## src/rtl/i2c_target_regs.sv

```systemverilog
// i2c_target_regs: I2C target giving a bus controller strobe access to an 8-bit register space
module i2c_target_regs #(
   parameter logic [6:0] DEV_ADDR = 7'h36,
   parameter int         SYNC_FF  = 2
) (
   input  logic       clk_i,
   input  logic       rstn_i,
   input  logic       scl_i,
   input  logic       sda_i,
   output logic       sda_oe_o,
   output logic [7:0] reg_addr_o,
   output logic [7:0] reg_wdata_o,
   output logic       reg_we_o,
   output logic       reg_rd_o,
   input  logic [7:0] reg_rdata_i,
   output logic       busy_o
);
   typedef enum logic [3:0] {IDLE, ADDR, ACK_A, PTR, ACK_P, WDATA, ACK_W, RDATA, MACK, WAIT} state_t;
   state_t state_q, state_d;
   logic [SYNC_FF-1:0] scl_sync_q, scl_sync_d, sda_sync_q, sda_sync_d;
   logic scl_h_q, scl_h_d, sda_h_q, sda_h_d;
   logic [7:0] sr_q, sr_d, addr_q, addr_d, wdata_q, wdata_d;
   logic [3:0] cnt_q, cnt_d;
   logic oe_q, oe_d, we_q, we_d, rd_q, rd_d, rw_q, rw_d;
   logic scl, sda, scl_rise, scl_fall, start, stop, byte_done;
   logic [7:0] byte_in;
   assign scl       = scl_sync_q[SYNC_FF-1];
   assign sda       = sda_sync_q[SYNC_FF-1];
   assign scl_rise  = scl & ~scl_h_q;
   assign scl_fall  = ~scl & scl_h_q;
   assign start     = scl & scl_h_q & sda_h_q & ~sda;
   assign stop      = scl & scl_h_q & ~sda_h_q & sda;
   assign byte_in   = {sr_q[6:0], sda};
   assign byte_done = cnt_q == 4'd7;
   always_ff @(posedge clk_i or negedge rstn_i) begin
      if (!rstn_i) begin
         state_q    <= IDLE;
         scl_sync_q <= '1;
         sda_sync_q <= '1;
         scl_h_q    <= 1'b1;
         sda_h_q    <= 1'b1;
         sr_q       <= 8'h00;
         addr_q     <= 8'h00;
         wdata_q    <= 8'h00;
         cnt_q      <= 4'd0;
         oe_q       <= 1'b0;
         we_q       <= 1'b0;
         rd_q       <= 1'b0;
         rw_q       <= 1'b0;
      end else begin
         state_q    <= state_d;
         scl_sync_q <= scl_sync_d;
         sda_sync_q <= sda_sync_d;
         scl_h_q    <= scl_h_d;
         sda_h_q    <= sda_h_d;
         sr_q       <= sr_d;
         addr_q     <= addr_d;
         wdata_q    <= wdata_d;
         cnt_q      <= cnt_d;
         oe_q       <= oe_d;
         we_q       <= we_d;
         rd_q       <= rd_d;
         rw_q       <= rw_d;
      end
   end
   always_comb begin
      state_d = state_q;
      if (start) state_d = ADDR;
      else if (stop) state_d = IDLE;
      else if (scl_rise) begin
         case (state_q)
            ADDR:    if (byte_done) state_d = (byte_in[7:1] == DEV_ADDR) ? ACK_A : IDLE;
            ACK_A:   if (rw_q) state_d = RDATA;
            PTR:     if (byte_done) state_d = ACK_P;
            WDATA:   if (byte_done) state_d = ACK_W;
            MACK:    state_d = sda ? WAIT : RDATA;
            default: ;
         endcase
      end else if (scl_fall) begin
         case (state_q)
            ACK_A:         if (oe_q) state_d = PTR;
            ACK_P, ACK_W:  if (oe_q) state_d = WDATA;
            RDATA:         if (cnt_q == 4'd8) state_d = MACK;
            default: ;
         endcase
      end
   end
   // ACK states use oe_q as their phase: the first fall starts the ACK, the second ends it
   always_comb begin
      scl_sync_d = {scl_sync_q[SYNC_FF-2:0], scl_i};
      sda_sync_d = {sda_sync_q[SYNC_FF-2:0], sda_i};
      scl_h_d    = scl;
      sda_h_d    = sda;
      sr_d       = rd_q ? reg_rdata_i : sr_q;
      cnt_d      = cnt_q;
      addr_d     = addr_q;
      wdata_d    = wdata_q;
      oe_d       = oe_q;
      rw_d       = rw_q;
      we_d       = 1'b0;
      rd_d       = 1'b0;
      if (start || stop) begin
         cnt_d = 4'd0;
         oe_d  = 1'b0;
      end else if (scl_rise) begin
         if (state_q == ADDR || state_q == PTR || state_q == WDATA) begin
            sr_d  = byte_in;
            cnt_d = byte_done ? 4'd0 : cnt_q + 4'd1;
         end
         if (state_q == ADDR && byte_done) rw_d = sda;
         if (state_q == PTR && byte_done) addr_d = byte_in;
         if (state_q == WDATA && byte_done) begin
            wdata_d = byte_in;
            we_d    = 1'b1;
         end
         if (state_q == ACK_A && rw_q) begin
            rd_d  = 1'b1;
            cnt_d = 4'd0;
         end
         if (state_q == MACK && !sda) begin
            addr_d = addr_q + 8'd1;
            rd_d   = 1'b1;
            cnt_d  = 4'd0;
         end
      end else if (scl_fall) begin
         if (state_q == ACK_A || state_q == ACK_P || state_q == ACK_W) oe_d = ~oe_q;
         if (state_q == ACK_W && oe_q) addr_d = addr_q + 8'd1;
         if (state_q == RDATA) begin
            oe_d  = (cnt_q == 4'd8) ? 1'b0 : ~sr_q[7];
            sr_d  = (cnt_q == 4'd8) ? sr_q : {sr_q[6:0], 1'b0};
            cnt_d = (cnt_q == 4'd8) ? cnt_q : cnt_q + 4'd1;
         end
      end
   end
   always_comb begin
      sda_oe_o    = oe_q;
      reg_addr_o  = addr_q;
      reg_wdata_o = wdata_q;
      reg_we_o    = we_q;
      reg_rd_o    = rd_q;
      busy_o      = state_q != IDLE;
   end
endmodule

```

## config.mk

```make
export PLATFORM = asap7
export DESIGN_NAME = i2c_target_regs
export DESIGN_NICKNAME = d
export VERILOG_FILES = /design/src/rtl/i2c_target_regs.sv
export SDC_FILE = /design/constraint.sdc
export NUM_CORES = 1
export LEC_CHECK = 0
export BUFFER_PORTS_ARGS = -buffer_cell BUFx4_ASAP7_75t_R
export CORE_MARGIN = 1
export CORE_UTILIZATION = 64
export CORNER = TC
export DETAILED_ROUTE_END_ITERATION = 10
export PLACE_DENSITY = 0.95
export SYNTH_ARGS = -nofsm -noshare
export SYNTH_HDL_FRONTEND = slang
export SYNTH_SLANG_ARGS = --single-unit
```

## constraint.sdc

```tcl
# times in ps, capacitances in fF
create_clock -name clk_i -period 780 [get_ports clk_i]
set_clock_uncertainty 15 [all_clocks]
set_input_delay 39 -clock clk_i [delete_from_list [all_inputs] [get_ports clk_i]]
set_output_delay 39 -clock clk_i [all_outputs]
set_load 2 [all_outputs]
```

# Yosys cells after proc, flatten, opt, wreduce, memory -nomap -nowiden
# Cells that the tools add are included.
# totals
register_bits,42
in_bits,12
output_inout_bits,20
word_cells,130
# op_classes
addsub,2
eq_ne,24
mux,49
bitwise_logic,14
reduce_logical,28
# ops
operator,count
$mux 8,12
$mux 4,21
$ne 5x5->1 const B,8
$eq 4x3->1 const B,5
$pmux 4 s5,1
$mux 1,13
$pmux 4 s3,1
$reduce_and 10->1,1
$reduce_and 3->1,3
$reduce_bool 3->1,3
$add 8x1->8 const B,1
$eq 4x2->1 const B,2
$eq 4x4->1 const B,2
$ne 8x1->1 const B,1
$reduce_and 4->1,2
$reduce_bool 4->1,2
$and 1x1->1,7
$eq 7x6->1 const B,1
$not 1->1,7
$logic_and 1x1->1,6
$reduce_bool 2->1,3
$reduce_bool 6->1,1
$logic_or 1x1->1,5
$ne 5x1->1 const B,1
8 further kinds,8

# Longest topological paths before layout
# Gate-level depths: netlist (run 1).
# logic_depth
word_depth,8
mapped_depth,8
depth_no_buf,6

# Worst setup path before layout (run 1)
# Ideal clock, no wire load.
# synth_path
path_type,register to register
startpoint,register cnt_q[2]
endpoint,"register addr_q[3], in the netlist reg_addr_o[3]"
setup_time_ps,26.8
arrival_time_ps,276.0
required_time_ps,738.2
setup_slack_ps,462.2
stages_incl_launch_ff,8
n_path_buf,1
period_less_slack_ps,317.8
path_cell_list,DFFASRHQNx1 > OR3x1 > OR2x2 > OR5x1 > AO221x1 > BUFx6f > AO21x1 > AOI22x1
# synth_between
elab_chain_cells,4
# synth_rtl
item,line_no,rtl
from (decl),23,"logic [3:0] cnt_q, cnt_d;"
from (signal assigned),59,cnt_q <= cnt_d;
$eq 4x3->1,34,assign byte_done = cnt_q == 4'd7;
$logic_and 1x1->1,111,if (state_q == PTR && byte_done) addr_d = byte_in;
$ne 3x1->1 (no line),n/a,
$reduce_and 4->1 (no line),n/a,
to (signal assigned),57,addr_q <= addr_d;
to (decl),22,"logic [7:0] sr_q, sr_d, addr_q, addr_d, wdata_q, wdata_d;"
# No other way between the ends.
# A chain may end at the register's enable or synchronous reset.

# Worst setup path after layout (run 1)
# layout_path
startpoint,register state_q[3]
endpoint,register cnt_q[3]
# layout_between
elab_chain_cells,6
elab_cells_between_ends,17
cone_classes,7 x eq/ne; 4 x mux; 6 x reduce/logical
# layout_rtl
item,line_no,rtl
from (decl),19,"state_t state_q, state_d;"
from (signal assigned),51,state_q <= state_d;
$eq 4x2->1,116,if (state_q == ACK_A && rw_q) begin
$logic_and 1x1->1,116,
$mux 4,116,
$mux 4,120,if (state_q == MACK && !sda) begin
$mux 4,105,end else if (scl_rise) begin
$mux 4,102,if (start || stop) begin
# Several ways; a longest one is shown, not always the timed one.

==> run_results.csv, run 1 <==
group,metric,value,unit
status,outcome,"completed",
worst_setup_path,endpoint_kind,"register",
placement,gp_congestion,0.5528,
grt,track_usage,10.40,%
clock_tree,cts_resized,0,
power,p_sw,0.1226,mW
sta,setup_viol,0,
yosys,synthSimpleGateAreaFrac,19.74,%
yosys,yosysWarnings,1,
sta,hold_ws,5.308,ps
finish,n_fill_cell,283,
finish,final_nets,373,
power,power_density,6513,nW/µm²
yosys,synth_xor_area_share,0.4250,%
yosys,synth-compound-area-share,29.13,%
sta,rsz0062_at_grt,"false",
grt,grt-ovfl-total,0,
floorplanning,fp.dieH,9.678,µm
clock_tree,clk_pin_slew,40,ps
finish,syn2layout_area_growth,18.74,%
yosys,synth_cells,283,
routing,wl,736,µm
yosys,synth-adder-area-share,0,%
grt,grt_pass1_wl,1226,µm
worst_setup_path,slowest_delay,105,ps
worst_setup_path,cp-start-kind,"register",
routing,ant_nets,0,
min_path,hp-class,"input pin to register",
min_path,worst_hold_startpoint,"reg_rdata_i[0]",
sta,maxSlewHeadroom,49.50,%
yosys,ys_types,36,
clock_tree,clk_latency,56,ps
worst_setup_path,startpoint,"state_q[3]$_DFFE_PN0P_",
yosys,syn_area_per_cell,0.1333,µm²
power,p_leak,32.10,nW
power,clockPowerShare,12.1,%
routing,wl_per_cell,1.761,µm
routing,dr.pass1.iters,3,
floorplanning,row_count,28,
power,internal_power,0.1692,mW
finish,diodes,0,
sta,worstMarginPinSlew,161.6,ps
worst_setup_path,r2r_setup_slack,398,ps
clock_tree,cts_setup_buffers,0,
worst_setup_path,worstSetupPathType,"register to register",
finish,fin_util,77.84,%
finish,seq_area,15.92,µm²
finish,final-instance-count-excl-fill,418,
sta,fin_crit,382.5,ps
worst_setup_path,regToRegStartpoint,"state_q[3]$_DFFE_PN0P_",
power,p_comb_share,47.1,%
power,p_seq_share,40.8,%
floorplanning,dieArea,93.66,µm²
worst_setup_path,path_cells,"INVx1 -> OR4x1 -> OR3x1 -> AO32x1 -> INVx1 -> AO32x1",
sta,hold_viol,0,
clock_tree,htreeDepth,2,
placement,numPortBuffers,31,
grt,grt_max_degree,37,
power,sw_frac_of_total,42.00,%
routing,drt_iter0_drc,54,
sta,slew_viol_final,0,
worst_setup_path,slowest_stage,"DFFASRHQNx1",
routing,drc,0,
placement,dp_hpwl,546,µm
sta,tns,0,ps
yosys,synth-seq-area-share,42.19,%
finish,drive_gt1_share,30.66,%
floorplanning,start_util,65.55,%
yosys,netlist_area,37.73,µm²
clock_tree,root_buffer,"BUFx2",
yosys,synth_seq_cells,42,
clock_tree,clk_path_buf_depth,2,
power,vdd_drop_max,1841,µV
worst_setup_path,arrival,406,ps
finish,multi_input_area,18.60,µm²
routing,vias,2873,
grt,first_global_vias,2689,
worst_setup_path,worstPathMaxFanout,12,
worst_setup_path,required,803,ps
routing,vias_per_cell,6.873,
yosys,synth_comb_area_leader,"compound AO/OA/AOI/OAI gates",
floorplanning,ios,32,
flow_run,drv_cap,0,
clock_tree,cts-buffers-inserted,5,
clock_tree,clock-sinks,42,
floorplanning,core-area,57.56,µm²
floorplanning,die_x,9.678,µm
sta,fin_crit_sh,49.04,%
sta,fmax,2614,MHz
clock_tree,cts_tree,"done",
placement,dp_cells,400,
==> metrics by stage <==
step | total power, mW | area, µm² | setup WS [ps]
2_1_floorplan | 0.2267 | 39.53 | 462.2
3_3_place_gp | 0.2531 | 43.32 | 414.0
3_5_place_dp | 0.2556 | 43.32 | 409.0
4_1_cts | 0.2902 | 44.66 | 402.5
5_1_grt | 0.3016 | 44.80 | 384.4
6_report | 0.2918 | 44.80 | 397.5
==> area by class of cell <==
class	count	area share, %
inverter	48	4.816
sequential	42	35.54
tap	56	3.645
timing repair buffer	41	8.689
tie	42	4.100
clock buffer	6	1.269
clock inverter	2	0.4230
multi-input combinational	181	41.52
==> worst max-delay path: cells and delay by family, from the launching register on <==
kind | cells | cell delay, ps
AND/OR/NAND/NOR | 2 | 98
AO/OA/AOI/OAI | 2 | 70
flip-flops | 1 | 105
buffers and inverters | 2 | 75
==> path summary, 6_finish.rpt <==
| check | endpoint | cells past startpoint |
|---|---|---|
| setup / recovery | cnt_q[3]$_DFFE_PN0P_ | 6 |
| hold reg to reg | sda_sync_q[1]$_DFF_PN1_ | 1 |
| hold / removal | sr_q[0]$_DFFE_PN0P_ | 4 |
| max in group asynchronous | sda_oe_o$_DFFE_PN0P_ | 5 |
| min in group asynchronous | scl_h_q$_DFF_PN1_ | 4 |
| setup reg to reg | cnt_q[3]$_DFFE_PN0P_ | 6 |
==> power by group through the flow <==
stage	clock [mW]	sequential, mW	combinational (mW)
6_report	0.0353	0.119	0.138
4_1_cts	0.0357	0.118	0.136
3_5_place_dp	0	0.120	0.135
5_1_grt	0.0371	0.120	0.144
2_1_floorplan	0	0.108	0.118
3_3_place_gp	0	0.120	0.133
==> layer usage <==
layer | share of wire [%] | GRT usage, % | wire [µm]
M7 | 0 | 0 | 0
M6 | 0 | 0 | 0
M5 | 2.4 | 2.020 | 18
M4 | 13 | 2.973 | 97
M3 | 53 | 23.24 | 392
M2 | 31 | 22.04 | 228
==> placed cells by master (no fill, tap or decap), drive strengths merged, types with 3 or more instances in the layout <==
| cell | count |
|---|---|
| AND3 | 6 |
| INV | 50 |
| OR2 | 5 |
| AO21 | 26 |
| DFFASRHQN | 42 |
| OA21 | 27 |
| AOI21 | 12 |
| NAND2 | 15 |
| AND5 | 3 |
| AND2 | 10 |
| AO32 | 6 |
| OAI21 | 6 |
| TIEHI | 42 |
| AO22 | 6 |
| OR3 | 21 |
| BUF | 47 |
| OA211 | 9 |
| OR4 | 8 |
| NOR2 | 8 |
==> flip-flops by register name, indices dropped and copies added (netlist names) <==
| register | count |
|---|---|
| cnt_q | 4 |
| reg_addr_o | 8 |
| reg_rd_o | 1 |
| reg_wdata_o | 8 |
| reg_we_o | 1 |
| rw_q | 1 |
| scl_h_q | 1 |
| scl_sync_q | 2 |
| sda_h_q | 1 |
| sda_oe_o | 1 |
| sda_sync_q | 2 |
| sr_q | 8 |
| state_q | 4 |
==> synthesized netlist by cell type <==
master | n | area share, %
NOR2x1 | 8 | 1.9
INVx4 | 1 | 0.23
AO32x1 | 6 | 1.9
OA33x2 | 1 | 0.39
INVx1 | 46 | 5.3
OR5x1 | 2 | 0.62
AOI21x1 | 12 | 3.7
INVx2 | 1 | 0.15
AO221x1 | 1 | 0.39
NAND3x1 | 1 | 0.43
AO21x2 | 2 | 0.54
BUFx6f | 1 | 0.39
BUFx2 | 5 | 0.97
AND2x2 | 10 | 2.3
XNOR2x2 | 1 | 0.43
OA211x2 | 9 | 2.8
AND5x1 | 3 | 0.93
NAND2x1 | 15 | 3.5
BUFx3 | 3 | 0.70
AND3x1 | 6 | 1.4
OR2x2 | 5 | 1.2
OR4x1 | 8 | 2.2
OR3x1 | 21 | 4.9
OAI22x1 | 1 | 0.39
DFFASRHQNx1 | 42 | 42
AO22x1 | 3 | 1.0
AO22x2 | 3 | 1.2
AOI22x1 | 1 | 0.39
BUFx4f | 2 | 0.62
AND4x1 | 2 | 0.54
OAI21x1 | 6 | 1.9
AO21x1 | 24 | 5.6
OA21x2 | 27 | 7.3
TIEHIx1 | 1 | 0.12
AO31x2 | 2 | 1.2
AOI221x1 | 1 | 0.54
==> kinds of logic after synthesis <==
logic type / count (synthesis)
buf+inv: 59
simple gates: 81
other cells: 1
flops: 42
compound gates: 99
xor+xnor: 1
==> repair_timing <==
item | in CTS | in global routing
hold buffers | 8 | 2
endpoints found under the hold margin | 44 | 2
endpoints found under the setup margin | 0 | 0
(Power assumes the default switching activity.)
==> run 2, diff against run 1 <==
Settings changed: CORE_UTILIZATION 64 to 59, PLACE_DENSITY 0.95 to 0.92.
Clock period 780 ps to 360 ps, I/O delays scaled along.
==> run 2 against run 1 <==
  * Register-to-register slack worse by 380 ps
  * Hold slack worse by 1.8 ps
  * Critical path depth unchanged
  * Critical path type unchanged
  * Cell area up 3.8%
  * Flip-flop and latch count unchanged
  * Final cell count up 5.3%
  * Die area up 6.7%
  * Clock power up 120%
  * Worst setup slack worse by 380 ps
  * Non-clock buffer count up 20
  * Count of clock-buffer cells in the layout unchanged
==> run_results.csv, run 2 (synthesized netlist as in run 1, its figures left out) <==
group,metric,value,unit
routing,vias_per_cell,6.745,
sta,slew_viol_final,0,
sta,maxSlewHeadroom,40.79,%
grt,first_global_vias,2816,
grt,grt_pass1_wl,1264,µm
placement,dp_hpwl,564.8,µm
grt,track_usage,9.730,%
power,p_comb_share,49.3,%
clock_tree,root_buffer,"BUFx2",
power,p_sw,0.2705,mW
sta,fin_crit,337.7,ps
power,p_total,0.6492,mW
worst_setup_path,worstPathMaxFanout,12,
finish,multi_input_area,18.60,µm²
clock_tree,htreeDepth,2,
worst_setup_path,r2r_setup_slack,22,ps
power,vdd_drop_max,3263,µV
sta,hold_viol,0,
placement,numPortBuffers,31,
floorplanning,start_util,60.71,%
floorplanning,dieArea,99.94,µm²
routing,drt_iter0_drc,62,
sta,rsz0062_at_grt,"false",
finish,syn2layout_area_growth,23.22,%
clock_tree,cts_tree,"done",
floorplanning,ios,32,
routing,drc,0,
clock_tree,clock-sinks,42,
routing,wl_m2,235,µm
routing,wl_per_cell,1.720,µm
sta,setup_viol,0,
floorplanning,die_x,9.997,µm
placement,gp_congestion,0.5417,
finish,final_nets,393,
clock_tree,clk_path_buf_depth,2,
finish,diodes,0,
sta,tns,0,ps
floorplanning,fp.dieH,9.997,µm
sta,worstMarginPinSlew,189.5,ps
power,clockPowerShare,11.9,%
worst_setup_path,startpoint,"state_q[1]$_DFFE_PN0P_",
routing,dr.pass1.iters,3,
routing,ant_nets,0,
finish,drive_gt1_share,34.29,%
sta,fmax,2961,MHz
worst_setup_path,endpoint_kind,"register",
clock_tree,cts-buffers-inserted,5,
routing,m3_wirelength,418,µm
worst_setup_path,required,382,ps
power,p_leak,34.34,nW
worst_setup_path,slowest_delay,96,ps
worst_setup_path,path_cells,"INVx1 -> OR3x1 -> OA21x2 -> AO221x1 -> AO21x1 -> AOI22x1",
power,power_density,13960,nW/µm²
routing,vias,2968,
flow_run,drv_cap,0,
finish,seq_area,15.92,µm²
sta,fin_crit_sh,93.82,%
floorplanning,row_count,29,
grt,grt-ovfl-total,0,
worst_setup_path,arrival,360,ps
routing,dr_wl_m4,86,µm
grt,grt_max_degree,43,
worst_setup_path,slowest_stage,"DFFASRHQNx1",
power,sw_frac_of_total,41.66,%
status,outcome,"completed",
finish,final_common_cell,"INVx1",
min_path,worst_hold_startpoint,"reg_rdata_i[2]",
clock_tree,cts_resized,0,
worst_setup_path,regToRegStartpoint,"state_q[1]$_DFFE_PN0P_",
min_path,hp-class,"input pin to register",
floorplanning,core-area,62.15,µm²
clock_tree,clk_latency,57,ps
power,internal_power,0.3787,mW
finish,n_fill_cell,324,
power,p_seq_share,38.7,%
clock_tree,clk_pin_slew,42,ps
worst_setup_path,worstSetupPathType,"register to register",
routing,wl,757,µm
worst_setup_path,cp-start-kind,"register",
finish,mostFrequentLayoutCells,"INVx1, DFFASRHQNx1, TIEHIx1",
[run 2: cell count changes in the layout (fill, tap and decap cells not counted), sizes merged]
cell,previous run,this run
BUF,47,67
[run 2: repair_timing]
item	CTS	global route
setup buffers	0	0
setup endpoints to repair	0	0
hold buffers	18	0
endpoints found under the hold margin	51	0
[run 2: layout make-up]
cell class / count / share of cell area [%]
multi-input cells: 181 / 40.01
flip-flops and latches: 42 / 34.24
repair buffers: 61 / 11.88
inverters: 48 / 4.641
tie cells: 42 / 3.951
well taps: 58 / 3.638
clock buffers: 6 / 1.223
clock inverters: 2 / 0.4077
[run 2: path summary, 6_finish.rpt]
check	to	cells after the start
hold / removal	sr_q[2]$_DFFE_PN0P_	5
setup reg to reg	reg_addr_o[3]$_DFFE_PN0P_	6
max in group asynchronous	sda_sync_q[1]$_DFF_PN1_	3
setup / recovery	reg_addr_o[3]$_DFFE_PN0P_	6
min in group asynchronous	reg_addr_o[4]$_DFFE_PN0P_	3
hold reg to reg	sda_sync_q[1]$_DFF_PN1_	1
[run 2: per-stage QoR]
stage / std cells / setup WS [ps] / hold slack (ps) / area [µm²] / utilization (%)
3_5_place_dp: 414 / 29.44 / 15.55 / 44.43 / 71.48
2_1_floorplan: 324 / 42.19 / -23.67 / 39.53 / -
6_report: 440 / 22.26 / 3.521 / 46.50 / 74.81
5_1_grt: 440 / 16.37 / 1.818 / 46.50 / 74.81
3_3_place_gp: 414 / 33.14 / 15.52 / 44.43 / 71.48
4_1_cts: 440 / 25.74 / 2.146 / 46.50 / 74.81
[run 2: power by group through the flow]
stage                     Combinational (mW)  Clock (mW)  Sequential [mW]
final                                  0.320      0.0774            0.251
after global routing                   0.333      0.0818            0.255
after CTS                              0.318      0.0781            0.250
after detailed placement               0.313           0            0.255
after global placement                 0.309           0            0.253
after floorplan                        0.257           0            0.235
[run 2: layer usage]
layer	part of all wire, %	track usage (%)	up-vias
M5	2.1	2.057	0
M2	31	19.73	1606
M3	55	22.38	199
M4	11	2.506	21
M7	0	0	-
M1	-	-	1142
M6	0	0	0
[run 2: worst max-delay path, delay by kind of cell, from the launching register on]
kind                   cells  cell delay (ps)
AOI/OAI and AO/OA          4              144
DFF                        1               96
buffers and inverters      1               23
and+or+nand+nor            1               37
